## config.mk

```make
export PLATFORM = ihp-sg13g2
export DESIGN_NAME = sub_writeback_stage
export DESIGN_NICKNAME = d
export VERILOG_FILES = /design/src/rtl/sub_writeback_stage.sv
export SDC_FILE = /design/constraint.sdc
export NUM_CORES = 1
export LEC_CHECK = 0
export BUFFER_PORTS_ARGS = -buffer_cell sg13g2_buf_2
export CAP_MARGIN = 10
export CORE_ASPECT_RATIO = 1.1
export CORE_MARGIN = 22
export CORE_UTILIZATION = 55
export CTS_BUF_LIST = sg13g2_buf_16
export CTS_CLUSTER_SIZE = 8
export DETAILED_ROUTE_END_ITERATION = 8
export GPL_TIMING_DRIVEN = 0
export MAX_ROUTING_LAYER = Metal4
export PLACE_DENSITY = 0.89
export SLEW_MARGIN = 25
export SYNTH_ARGS = -nofsm -noshare
export SYNTH_HDL_FRONTEND = slang
export SYNTH_SLANG_ARGS = --single-unit
```

## constraint.sdc

```tcl
create_clock -name clk -period 1.8 [get_ports clk]
set_input_delay 0 -clock clk [delete_from_list [all_inputs] [get_ports clk]]
set_output_delay 0 -clock clk [all_outputs]
set_load 0.01 [all_outputs]
```

## src/rtl/sub_writeback_stage.sv

```systemverilog
// sub_writeback_stage: subtractor result FIFO with Z/N/C flags and an architectural flags register.
// Optional feature macro: SUB_WB_SATURATE_EN (a borrow forces the stored result to 8'h00).
`default_nettype none

module sub_writeback_stage #(
  parameter int DEPTH = 2,
  parameter int TAGW  = 2
) (
  input  logic                     clk,
  input  logic                     rst_n,
  input  logic                     inValid,
  output logic                     inReady,
  input  logic [7:0]               dIn,
  input  logic                     bIn,
  input  logic [TAGW-1:0]          tagIn,
  output logic                     outValid,
  input  logic                     outReady,
  output logic [7:0]               dOut,
  output logic [TAGW-1:0]          tagOut,
  output logic [2:0]               flagsOut,
  output logic [2:0]               archFlags,
  output logic [$clog2(DEPTH):0]   count
);

  localparam int              PW        = $clog2(DEPTH);
  localparam int              CW        = PW + 1;
  localparam logic [CW-1:0]   FULL_CNT  = CW'(DEPTH);

  logic [7:0]      data_mem [DEPTH];
  logic [TAGW-1:0] tag_mem  [DEPTH];
  logic [2:0]      flag_mem [DEPTH];

  logic [PW-1:0]   wr_ptr;
  logic [PW-1:0]   rd_ptr;
  logic            push;
  logic            pop;
  logic [7:0]      wdata;
  logic [2:0]      wflags;

  always_comb begin
`ifdef SUB_WB_SATURATE_EN
    wdata = bIn ? 8'h00 : dIn;
`else
    wdata = dIn;
`endif
    // flags follow the value actually stored, so saturation yields {C=1,N=0,Z=1}
    wflags = {bIn, wdata[7], (wdata == 8'h00)};
  end

  assign inReady  = (count != FULL_CNT);
  assign outValid = (count != '0);
  assign push     = inValid && inReady;
  assign pop      = outValid && outReady;

  assign dOut     = data_mem[rd_ptr];
  assign tagOut   = tag_mem[rd_ptr];
  assign flagsOut = flag_mem[rd_ptr];

  always_ff @(posedge clk or negedge rst_n) begin
    if (!rst_n) begin
      for (int i = 0; i < DEPTH; i++) begin
        data_mem[i] <= '0;
        tag_mem[i]  <= '0;
        flag_mem[i] <= '0;
      end
    end else if (push) begin
      data_mem[wr_ptr] <= wdata;
      tag_mem[wr_ptr]  <= tagIn;
      flag_mem[wr_ptr] <= wflags;
    end
  end

  // DEPTH is a power of two, so the pointers wrap by plain overflow
  always_ff @(posedge clk or negedge rst_n) begin
    if (!rst_n) begin
      wr_ptr <= '0;
      rd_ptr <= '0;
    end else begin
      if (push) wr_ptr <= wr_ptr + PW'(1);
      if (pop)  rd_ptr <= rd_ptr + PW'(1);
    end
  end

  always_ff @(posedge clk or negedge rst_n) begin
    if (!rst_n) begin
      count <= '0;
    end else begin
      case ({push, pop})
        2'b10:   count <= count + CW'(1);
        2'b01:   count <= count - CW'(1);
        default: count <= count;
      endcase
    end
  end

  always_ff @(posedge clk or negedge rst_n) begin
    if (!rst_n) begin
      archFlags <= 3'b000;
    end else if (pop) begin
      archFlags <= flag_mem[rd_ptr];
    end
  end

endmodule

`default_nettype wire
```

---- After elaboration in Yosys (flattened, before gate mapping) ----
Cells that the tools add are included.
storage, ports and cells
  flip-flop bits (word level) ............. 33
  bits of input ports ..................... 15
cells by class
  add/sub/neg operators ................... 4
  magnitude comparators ................... 3
  equality and inequality tests ........... 3
  mux-type cells .......................... 19
  bitwise gates (word level) .............. 2
  reduce and logical (&&, ||, !) cells .... 6
operators by type and width
  operator               count
  $mux W8                4
  $bwmux W16             1
  $mux W3                4
  $demux W8 S1           1
  $logic_not A8 Y1       1
  $mux W2                4
  $bwmux W6              1
  $bwmux W4              1
  $ge A2 B2 Y1 const B   2
  $not A1 Y2             2
  $pmux W2 S2            1
  $reduce_bool A2 Y1     2
  $demux W3 S1           1
  $logic_and A1 B1 Y1    3
  $add A1 B1 Y1 const B  2
  $add A2 B1 Y2 const B  1
  $demux W2 S1           1
  $eq A2 B1 Y1 const B   1
  $eq A2 B2 Y1 const B   1
  $lt A2 B1 Y1 const B   1
  $ne A2 B2 Y1 const B   1
  $sub A2 B1 Y2 const B  1

---- Depth between registers and ports, before layout ----
Gate-level depths: netlist of the first run.
  depth after elaboration ................. 6
  mapped depth ............................ 5
  depth with buffers taken out ............ 4

---- Worst setup path before layout of the first run ----
Ideal clock, no wire load.
  path type ............................... reg2reg
  start ................................... reg count[1]
  end ..................................... reg data_mem[0] in the netlist's numbering
  setup time .............................. 0.122 ns
  arrival ................................. 0.824 ns
  required time ........................... 1.678 ns
  setup slack ............................. 0.854 ns
  cell stages (with the launch flop) ...... 6
  period minus slack after synthesis ...... 0.946 ns
  cell sequence ........................... dfrbpq_1 nor2b_2 inv_2 nand3_1 buf_4 mux2_1
between the ends
  cells in the longest elaborated chain, start to end .. 2
ends and longest elaborated chain
  item                            line  source
  start: declaration              22    output logic [$clog2(DEPTH):0] count
  start signal: assignment        89    2'b10: count <= count + CW'(1);
  start signal: assignment        90    2'b01: count <= count - CW'(1);
  start signal: assignment        91    default: count <= count;
  $ne A2 B2 Y1                    50    assign inReady = (count != FULL_CNT);
  via inReady                     12    output logic inReady,
  $logic_and A1 B1 Y1             52    assign push = inValid && inReady;
  end signal: indexed assignment  67    data_mem[wr_ptr] <= wdata;
  end: declaration                29    logic [7:0] data_mem [DEPTH];
The timed path passes the listed nets, and every way through them passes these cells.
A chain may end at the register's enable or synchronous reset.

---- Worst setup path after layout of the first run ----
  start ................................... reg count[1]
  end ..................................... reg data_mem[2] in the netlist's numbering
between the ends
  cells in the longest elaborated chain, start to end .. 2
ends and longest elaborated chain
  item                 line
  $ne A2 B2 Y1         50
  $logic_and A1 B1 Y1  52
No other way between the ends.

==> results of run 1 <==
[path summary, 6_finish.rpt]
check | end | slack, ns | from | cells after the start
min in group asynchronous | data_mem[5] | 0.36 | rst_n | 3
worst min-delay path | count[1] | 0.04 | outReady | 2
max in group asynchronous | data_mem[11] | 1.37 | rst_n | 3
worst max register to register | data_mem[2] | 0.52 | count[1] | 6
worst max-delay path | data_mem[2] | 0.52 | count[1] | 6
worst min register to register | flag_mem[1] | 0.31 | flag_mem[1] | 1
[logic make-up after synthesis]
| group | Yosys count | share of synthesized area [%] |
|---|---|---|
| xor+xnor | 1 | 0.583 |
| buf+inv | 6 | 2.26 |
| mux | 39 | 28.4 |
| flops | 31 | 61.0 |
| compound gates | 7 | 2.55 |
| simple gates | 13 | 5.17 |
[metal layers]
layer / GRT usage [%] / vias to the layer above / wire length, um
Metal1: - / 477 / -
Metal2: 17.5 / 456 / 2950
Metal3: 8.22 / 12 / 1930
Metal4: 0 / 0 / 83
Metal5: - / - / 0
[worst register-to-register path, delay by kind of cell (launching register included)]
family                 cells  stage delay [ns]
AND/OR/NAND/NOR            2             0.29
buffers and inverters      3             0.41
flip-flops                 1             0.23
multiplexers               1             0.23
[sequential cells by signal, indices dropped and copies added (netlist names)]
name / flops
count: 2
tag_mem: 4
flag_mem: 6
rd_ptr: 1
wr_ptr: 1
data_mem: 14
archFlags: 3
[report_power, final]
part           switching, uW  internal [uW]
sequential               128           1340
combinational            324            472
clock                    239            725
[cells in the mapped netlist, drive strengths merged]
library cell	n
nor2	1
nor4	2
nor2b	2
and2	3
mux2	39
buf	4
a21oi	3
inv	2
o21ai	4
nand2	1
nand3	1
dfrbpq	31
nand2b	1
nor3	1
or2	1
xnor2	1
[metrics by stage]
step	std cells	setup WS (ns)	total power [uW]	utilization (%)	area, um2
4_1_cts	149	0.501	3250	75.3	3270
3_5_place_dp	139	0.533	2250	65.7	2860
2_1_floorplan	97	0.854	1930	-	2490
3_3_place_gp	131	0.815	2200	64.4	2800
5_1_grt	149	0.445	3350	75.3	3270
6_report	149	0.516	3230	75.3	3270
[cell type report]
cell class | count | area [um2]
fillers | 152 | 1070
plain buffers | 4 | 43.5
flip-flops and latches | 31 | 1520
multi-input cells | 60 | 914
clock inverters | 1 | 5.44
inverters | 2 | 12.7
repair buffers | 42 | 367
clock buffers | 9 | 408
==> key figures, run 1 <==
STA
  – FMAX: about 800 MHz
  – Pin slew with the least headroom to its limit: about 0.26 ns
  – Hold_ws: 0.0356 ns
  – Final period utilization: 71.4%
  – Final slew viol count: 0
  – Tmin final: between 1 and 1.5 ns
  – Final setup viols: 0
  – Post-Route Skew: between 0.004 and 0.005 ns
  – Max-Slew Margin vs Limit: 89.6%
  – Post-route setup TNS: 0 ns
  – Max-fanout violation count: 0
  – Final hold violation count: 0
  – RSZ-0062 raised after global routing: no

Route
  – Post-route ant nets: 0
  – Vias per cell: 6.34
  – Wire per inst: approximately 33 um
  – Detailed Routing Iterations Pass 1: 5
  – Initial DRC count: 55
  – DRC violations left: 0
  – Final wirelength: 4960 um
  – Via count: 945

Pwr
  – Peak supply drop: 0.00332 V
  – Leak pwr: 0.102 uW
  – Pwr/cell area: slightly below 1000 nW/um2

Critical path
  – Max incr delay on CP: approximately 0.23 ns
  – Critical path capture point type: flip-flop
  – Buf/Inv on CP: 3
  – Worst path cell trace: nor2b_2, inv_2, nand3_1, buf_4, buf_1, mux2_1
  – Startpoint Class: flip-flop
  – Required @ worst endpoint: about 1.8 ns
  – CP Max Fanout: 8
  – Slowest-stage cell, CP: dfrbpq_1
  – CP Class: reg2reg
  – Largest delay share family, worst path: buffers and inverters
  – Arrival time at the worst endpoint: between 1 and 1.5 ns

Cells and area
  – Leading cell type in the layout, fill and taps excluded: mux2_1
  – Share of layout cells above drive strength 1: 32.2%
  – P&R area growth vs syn: 31.3%
  – Antenna Cells: 0
  – Number of nets in the layout: approximately 170
  – Most frequent cells in the layout: mux2_1, buf_2, dfrbpq_1, buf_1, buf_16

Die
  – Die Span Y: 115 um
  – Std cell rows: 18
  – Die Wd: 108 um
  – # Taps: 0
  – Initial core utilization: ~57%
  – Overall die area: 12400 um2
  – Top Ports: 35
  – Core area: between 4000 and 5000 um2

Synthesis
  – Dominant cells by area after synthesis: dfrbpq_1, mux2_1, o21ai_1
  – Post-synth top area cell: dfrbpq_1
  – Sequential fraction of the synthesis area: approximately three fifths
  – Seq cells post-synth: 31
  – Synth Cell Area: about 2500 um2
  – Synth top area share: roughly three fifths
  – Cell variety after synth: 19
  – Mapped Cells: 97
  – Synth warn: 1
  – Synth Net Count: 112
  – Post-synthesis average cell area: about 26 um2

Clock tree
  – CTS clk-pin slew, worst paths: approximately 0.020 ns
  – PostCTS Resize Cnt: 0
  – CTS Root Cell: buf_16
  – CTS tree: built
  – Clk buf depth: 2
  – CTS Sinks: 31
  – Clk Latency, worst-skew pair: approximately 0.16 ns
  – # Post-CTS Setup Buffers: 0
  – Hold Buf Count CTS: 0
  – H-tree Lvls: 3
  – CTS buffer count: 9

GRT
  – Initial antenna violation count: 0
  – First-pass GRT wire length: 7730 um
  – Total gr overflow: 0
  – Largest net degree at the start of global routing: 9
  – Number of global-route vias before repair: between 1000 and 1500
  – GRT Overall Usage: approximately 8.5%

Placed design
  – Post-DP HPWL: ~3600 um
  – Placer Congestion: 0.670
  – Port buffer count: 34

Status
  – Status: completed

Flow run
  – Max-Cap Viols: 0

Min path
  – Hold WC Path Type: in2reg
Power figures use the tool's default switching activity.
==> inputs of run 2 (changes only) <==
--- a/config.mk
+++ b/config.mk
@@ -5,17 +5,18 @@
 export SDC_FILE = /design/constraint.sdc
 export NUM_CORES = 1
 export LEC_CHECK = 0
+export ABC_AREA = 1
 export BUFFER_PORTS_ARGS = -buffer_cell sg13g2_buf_2
 export CAP_MARGIN = 10
 export CORE_ASPECT_RATIO = 1.1
 export CORE_MARGIN = 22
-export CORE_UTILIZATION = 55
+export CORE_UTILIZATION = 48
 export CTS_BUF_LIST = sg13g2_buf_16
 export CTS_CLUSTER_SIZE = 8
 export DETAILED_ROUTE_END_ITERATION = 8
 export GPL_TIMING_DRIVEN = 0
 export MAX_ROUTING_LAYER = Metal4
-export PLACE_DENSITY = 0.89
+export PLACE_DENSITY = 0.82
 export SLEW_MARGIN = 25
 export SYNTH_ARGS = -nofsm -noshare
 export SYNTH_HDL_FRONTEND = slang
==> constraint.sdc (replaced) <==
create_clock -name clk -period 1 [get_ports clk]
set_input_delay 0 -clock clk [delete_from_list [all_inputs] [get_ports clk]]
set_output_delay 0 -clock clk [all_outputs]
set_load 0.01 [all_outputs]
==> run 2 against run 1 <==
  * Critical path depth increased by 1
  * Sequential power increased by 79%
  * Clock skew decreased by 0.00069 ns
  * Clock power increased by 79%
  * Critical path type unchanged
  * Die area increased by 13%
  * Largest power group unchanged
  * Flip-flop and latch count unchanged
  * Sequential share of layout area decreased by 2.8 points
  * First-iteration DRC count decreased by 29%
  * Register-to-register slack got worse by 0.43 ns
  * Critical endpoint is now tag_mem[2]
  * Total power increased by 86%
==> key figures, run 2 <==
Critical path
  – Startpoint Class: flip-flop
  – Arrival time at the worst endpoint: 0.94 ns (-0.38 ns)
  – R2R cell count: 7 (+1)
  – Critical path capture point type: flip-flop
  – Worst R2R End: tag_mem[2]
  – Required @ worst endpoint: 1.03 ns (-0.80 ns)
  – Flop-to-flop setup slack: 0.09 ns (-0.43 ns)
  – CP Max Fanout: 8 (unchanged)
  – CP Class: reg2reg
  – Critical R2R Launch: count[0]

Clock tree
  – CTS buffer count: 9 (unchanged)
  – CTS Sinks: 31 (unchanged)
  – CTS tree: built
  – Clk Latency, worst-skew pair: 0.16 ns (about the same)
  – CTS Root Cell: buf_16
  – H-tree Lvls: 3 (unchanged)
  – Clk buf depth: 2 (unchanged)
  – CTS clk-pin slew, worst paths: 0.02 ns (about the same)
  – Hold Buf Count CTS: 0 (unchanged)

Route
  – Metal2 wire length: 2670 um (-9.5%)
  – Post-route ant nets: 0 (unchanged)
  – Detailed Routing Iterations Pass 1: 4 (-1)
  – Initial DRC count: 39 (-29%)
  – Max Used Layer: Metal4
  – Vias per cell: 5.34 (-16%)
  – DR WL Metal4: 53 um (-36%)
  – Wire per inst: 24.0 um (-28%)
  – Metal3 wire len: 2240 um (+16%)
  – Via count: 1105 (+17%)
  – Final wirelength: 4970 um (about the same)
  – DRC violations left: 0 (unchanged)

Synthesis
  – Most frequent cell after synthesis: nand2_1
  – Sequential fraction of the synthesis area: 57.2% (-3.8 points)
  – Synth warn: 1 (unchanged)
  – Dominant cells by area after synthesis: dfrbpq_1, nand2_1, o21ai_1
  – Synth Net Count: 167 (+49%)
  – Synth Cell Area: 2650 um2 (+6.6%)
  – Mapped Cells: 152 (+57%)
  – Synth top area share: 57.2% (-3.8 points)
  – Dominant synthesized flop cell: dfrbpq_1
  – Cell variety after synth: 18 (-1)
  – Seq cells post-synth: 31 (unchanged)
  – Top cells by count, synth: nand2_1, dfrbpq_1, o21ai_1
  – Post-synthesis average cell area: 17.5 um2 (-32%)
  – Post-synth top area cell: dfrbpq_1

GRT
  – Initial antenna violation count: 0 (unchanged)
  – Total gr overflow: 0 (unchanged)
  – GRT Overall Usage: 7.60% (-0.94 points)
  – Number of global-route vias before repair: 1196 (+11%)
  – First-pass GRT wire length: 7800 um (+1.0%)
  – Largest net degree at the start of global routing: 9 (unchanged)

Pwr
  – Leak pwr: 0.142 uW (+39%)
  – Pwr/cell area: 1720 nW/um2 (+74%)
  – Peak supply drop: 0.00778 V (+130%)

STA
  – Pin slew with the least headroom to its limit: 0.232 ns (-0.0271 ns)
  – Tmin final: 0.914 ns (-0.370 ns)
  – Final hold violation count: 0 (unchanged)
  – Max-Slew Margin vs Limit: 90.7% (+1.1 points)
  – Final period utilization: 91.4% (+20 points)
  – Fin worst setup slack: 0.0859 ns (-0.430 ns)
  – Max-fanout violation count: 0 (unchanged)
  – FMAX: 1090 MHz (+41%)
  – Hold_ws: 0.0393 ns (+0.00371 ns)
  – Post-route setup TNS: 0 ns (unchanged)
  – Final slew viol count: 0 (unchanged)
  – Final setup viols: 0 (unchanged)
  – Post-Route Skew: 0.00355 ns (-0.000692 ns)

Min path
  – Hold Crit Depth: 3 (+1)
  – Hold EP: tag_mem[0]
  – Hold Startpoint: tagIn[0]
  – Hold WC Path Type: in2reg

Cells and area
  – Max reg flops: 14 (unchanged)
  – Number of nets in the layout: 223 (+35%)
  – Share of layout cells above drive strength 1: 30.0% (-2.3 points)
  – Utilization after layout: 65.3% (-9.9 points)
  – Biggest register: data_mem
  – Final Instance Count excl. Fillers: 207 (+39%)
  – Leading cell type in the layout, fill and taps excluded: nand2_1
  – P&R area growth vs syn: 31.3% (about the same)
  – Antenna Cells: 0 (unchanged)
  – Most frequent cells in the layout: nand2_1, buf_2, dfrbpq_1, o21ai_1, inv_1
  – Largest regs: data_mem (14), flag_mem (6), tag_mem (4)
  – Fillers: 275 (+81%)

Die
  – Initial core utilization: 49.8% (-7.5 points)
  – Std cell rows: 20 (+2)
  – Top Ports: 35 (unchanged)
  – Overall die area: 14000 um2 (+13%)
  – Die Wd: 115 um (+6.3%)
  – Core area: 5330 um2 (+23%)
  – # Taps: 0 (unchanged)
  – Die Span Y: 122 um (+6.5%)

Placed design
  – Post-Place Setup Slack: -0.0657 ns (-0.599 ns)
  – Port buffer count: 34 (unchanged)
  – Post-DP HPWL: 3880 um (+8.1%)
  – Placed Instances: 195 (+40%)
  – Placer Congestion: 0.636 (-5.2%)

Flow run
  – Max-Cap Viols: 0 (unchanged)

Status
  – Status: completed
==> run 2: layer usage <==
layer / GRT usage [%] / vias to the layer above
Metal1: - / 623
Metal5: - / -
Metal3: 8.41 / 8
Metal4: 0 / 0
Metal2: 14.1 / 474
==> run 2: kinds of logic (layout without fill, tap and decap cells) <==
kind of cell,Yosys count,in the layout,share of synthesized area (%)
xor gates and xnor gates,2,2,1.09
DFF,31,31,57.2
muxes,12,12,8.20
AOI/OAI and AO/OA,26,26,9.09
buffers and inverters,25,80,7.93
and+or+nand+nor,56,56,16.5
==> run 2: worst max path at each step <==
stage	startpoint	end	cells past startpoint
2_1_floorplan	count[0]	data_mem[10]	6
3_3_place_gp	count[0]	data_mem[2]	5
3_5_place_dp	count[1]	data_mem[10]	7
4_1_cts	rd_ptr	dOut[2]	4
5_1_grt	count[0]	data_mem[3]	6
6_report	count[0]	tag_mem[2]	7
==> run 2: layout make-up <==
type | count | area (um2) | share of cell area (%)
inverters | 18 | 103 | 2.97
repair buffers | 45 | 414 | 11.9
multi-input cells | 96 | 925 | 26.5
plain buffers | 7 | 107 | 3.07
flip-flops and latches | 31 | 1520 | 43.7
clock buffers | 9 | 408 | 11.7
clock inverters | 1 | 5.44 | 0.156
==> run 2: per-stage QoR <==
stage / total power (uW) / area [um2]
3_3_place_gp: 4140 / 2960
3_5_place_dp: 4250 / 3030
6_report: 6000 / 3490
4_1_cts: 6040 / 3450
5_1_grt: 6310 / 3490
2_1_floorplan: 3600 / 2650
==> run 2: repair_timing <==
action / 4_1_cts / 5_1_grt
pin swaps: 0 / 2
resized for setup: 6 / 4
setup buffers: 0 / 2
endpoints found under the setup margin: 27 / 17
gates cloned: 0 / 0
==> run 2: power by group <==
part	switching (uW)	total, uW	internal [uW]
clock	427	1730	1310
sequential	209	2630	2420
combinational	784	1630	847
==> run 2: critical path, stage by stage (launching register included) <==
cell and delay [ns]:
dfrbpq_2 0.22, inv_4 0.04, a21oi_2 0.09, nand2b_2 0.06, buf_4 0.10, buf_8 0.08, buf_4 0.09, o21ai_1 0.10
==> inputs of run 3 (changes only) <==
--- a/config.mk
+++ b/config.mk
@@ -10,13 +10,13 @@
 export CAP_MARGIN = 10
 export CORE_ASPECT_RATIO = 1.1
 export CORE_MARGIN = 22
-export CORE_UTILIZATION = 48
-export CTS_BUF_LIST = sg13g2_buf_16
+export CORE_UTILIZATION = 50
+export CTS_BUF_LIST = sg13g2_buf_8
 export CTS_CLUSTER_SIZE = 8
 export DETAILED_ROUTE_END_ITERATION = 8
 export GPL_TIMING_DRIVEN = 0
 export MAX_ROUTING_LAYER = Metal4
-export PLACE_DENSITY = 0.82
+export PLACE_DENSITY = 0.85
 export SLEW_MARGIN = 25
 export SYNTH_ARGS = -nofsm -noshare
 export SYNTH_HDL_FRONTEND = slang
==> run 3 against run 2 <==
  * Global-route usage is essentially flat
  * Setup slack got worse by 0.010 ns
  * Critical path depth shrank 3
  * Total power decreased by 12%
  * First-iteration DRC count grew 54%
  * Sequential share of layout area grew 2.3 points
  * Register-to-register slack is essentially flat
  * Die area is 2.5% lower
  * Worst hold slack got worse by 0.012 ns
  * Core utilization down 2.0 points
  * Clock power down 42%
==> key figures, run 3 (synthesized netlist as in run 2, its figures left out) <==
Min path
  – Hold WC Path Type: in2reg

Pwr
  – Sequential power share: 49.7% (+5.8 points)
  – Power Total: 5290 uW (-12%)
  – Pwr/cell area: 1600 nW/um2 (-7.1%)
  – Psw: 1340 uW (-5.4%)
  – Pint: 3940 uW (-14%)
  – Peak supply drop: 0.0109 V (+40%)
  – Comb power frac: 31.2% (+4.0 points)
  – Leak pwr: 0.140 uW (-1.6%)
  – Switching share of power: 25.4% (+1.7 points)
  – Clock power share: 19.1% (-9.8 points)

Die
  – Die Span Y: 120 um (-1.3%)
  – Std cell rows: 20 (unchanged)
  – # Taps: 0 (unchanged)
  – Overall die area: 13700 um2 (-2.5%)
  – Die Wd: 113 um (-1.2%)
  – Initial core utilization: 50.8% (+1.0 points)
  – Core area: 5230 um2 (-2.0%)
  – Top Ports: 35 (unchanged)

STA
  – Max-Slew Margin vs Limit: 90.5% (-0.27 points)
  – RSZ-0062 raised after global routing: no
  – Post-Route Skew: 0.00297 ns (-0.000583 ns)
  – Final slew viol count: 0 (unchanged)
  – Tmin final: 0.924 ns (+0.0101 ns)
  – Final setup viols: 0 (unchanged)
  – Pin slew with the least headroom to its limit: 0.239 ns (+0.00680 ns)
  – FMAX: 1080 MHz (-1.1%)
  – Hold_ws: 0.0268 ns (-0.0125 ns)
  – Max-fanout violation count: 0 (unchanged)
  – Final period utilization: 92.4% (+1.0 points)
  – Final hold violation count: 0 (unchanged)

Critical path
  – Slowest-stage cell, CP: dfrbpq_1
  – Most used cell, CP: buf_2
  – CP Max Fanout: 8 (unchanged)
  – CP Class: reg2out
  – Critical R2R Launch: count[0]
  – Largest delay share family, worst path: buffers and inverters
  – Flop-to-flop setup slack: 0.08 ns (about the same)
  – Worst path cell trace: buf_2, buf_4, mux2_1, buf_2
  – Worst R2R End: tag_mem[2]
  – Max incr delay on CP: 0.22 ns (about the same)
  – Worst setup startpoint: rd_ptr
  – Arrival time at the worst endpoint: 0.92 ns (-0.02 ns)
  – Buf/Inv on CP: 3 (-1)
  – Startpoint Class: flip-flop
  – CP Depth: 4 (-3)
  – CP Capture Point: dOut[6]
  – Critical path capture point type: output port
  – Required @ worst endpoint: 1.00 ns (-0.03 ns)
  – R2R cell count: 7 (unchanged)

Clock tree
  – Clk buf depth: 2 (unchanged)
  – CTS buffer count: 9 (unchanged)
  – H-tree Lvls: 3 (unchanged)
  – CTS tree: built
  – CTS Sinks: 31 (unchanged)
  – CTS Root Cell: buf_8
  – CTS clk-pin slew, worst paths: 0.02 ns (about the same)
  – Clk Latency, worst-skew pair: 0.17 ns (about the same)
  – Hold Buf Count CTS: 0 (unchanged)

Placed design
  – Post-DP HPWL: 3760 um (-3.0%)
  – Placed Instances: 195 (unchanged)
  – Port buffer count: 34 (unchanged)
  – Placer Congestion: 0.645 (+1.4%)

GRT
  – Largest net degree at the start of global routing: 9 (unchanged)
  – Initial antenna violation count: 0 (unchanged)
  – GRT Overall Usage: 7.56% (-0.038 points)
  – Number of global-route vias before repair: 1211 (+1.3%)
  – First-pass GRT wire length: 7610 um (-2.5%)
  – Total gr overflow: 0 (unchanged)

Route
  – Wire per inst: 23.8 um (-0.82%)
  – Post-route ant nets: 0 (unchanged)
  – Via count: 1119 (+1.3%)
  – Metal3 wire len: 2230 um (-0.63%)
  – Max Used Layer: Metal4
  – DR WL Metal4: 17 um (-68%)
  – Vias per cell: 5.38 (+0.78%)
  – DRC violations left: 0 (unchanged)
  – Initial DRC count: 60 (+54%)
  – Final wirelength: 4950 um (-0.34%)
  – Metal2 wire length: 2710 um (+1.2%)
  – Detailed Routing Iterations Pass 1: 4 (unchanged)

Status
  – Status: completed

Cells and area
  – Final Instance Count excl. Fillers: 208 (+0.48%)
  – Most frequent cells in the layout: nand2_1, buf_2, dfrbpq_1, o21ai_1, inv_1
  – Multi-input logic area: 925 um2 (unchanged)
  – Number of nets in the layout: 224 (+0.45%)
  – Largest regs: data_mem (14), flag_mem (6), tag_mem (4)
  – Fillers: 278 (+1.1%)
  – P&R area growth vs syn: 24.6%
  – Share of layout cells above drive strength 1: 29.8% (-0.14 points)
  – Utilization after layout: 63.3% (-2.0 points)
  – Biggest register: data_mem
  – Max reg flops: 14 (unchanged)
  – Leading cell type in the layout, fill and taps excluded: nand2_1
  – Antenna Cells: 0 (unchanged)
  – Reg area: 1520 um2 (unchanged)

Flow run
  – Max-Cap Viols: 0 (unchanged)
[run 3: metal layers]
layer	track usage, %	up-vias
Metal5	-	-
Metal4	0	0
Metal3	8.19	4
Metal2	14.3	494
Metal1	-	621
[run 3: cell type report]
class	instances	share of cell area, %
Inverter	18	3.13
Multi-Input combinational cell	96	28.0
Buffer	7	3.24
Timing Repair Buffer	46	13.1
Sequential cell	31	46.0
Clock buffer	9	6.42
Clock inverter	1	0.165
[run 3: per-stage QoR]
step	area (um2)	worst slack [ns]	setup TNS, ns
finish	3310	0.0758	0
CTS	3260	0.0179	0
global placement	2960	0.145	0
global route	3310	0.00800	0
detailed placement	3030	-0.0533	-0.589
floorplan	2650	0.204	0
[run 3: what timing repair did]
| item | 4_1_cts | 5_1_grt |
|---|---|---|
| setup endpoints to repair | 26 | 25 |
| pin swaps | 0 | 3 |
| resized for setup | 6 | 6 |
| setup buffers | 0 | 3 |
[run 3: worst register-to-register path, stage by stage, from the launching register on]
cell and delay [ns]:
dfrbpq_2 0.22, inv_4 0.04, a21oi_2 0.09, nand2b_2 0.06, buf_4 0.10, buf_8 0.08, buf_4 0.09, o21ai_1 0.10
[run 3: worst min path at each step]
stage / from / end / slack, ns / cells past startpoint
after floorplan: rst_n / archFlags[0] / 0.1 / 0
after global placement: tagIn[1] / tag_mem[3] / 0.19 / 3
after detailed placement: bIn / flag_mem[5] / 0.20 / 3
after CTS: bIn / flag_mem[5] / 0.03 / 3
after global routing: dIn[1] / data_mem[1] / 0.03 / 3
final: tagIn[1] / tag_mem[1] / 0.03 / 3
[run 3: power by group through the flow]
| stage | Sequential [uW] | Combinational [uW] | Clock (uW) |
|---|---|---|---|
| finish | 2630 | 1650 | 1010 |
| global route | 2670 | 1820 | 1070 |
| CTS | 2630 | 1630 | 1030 |
| detailed placement | 2630 | 1600 | 0 |
| global placement | 2610 | 1530 | 0 |
| floorplan | 2590 | 1010 | 0 |
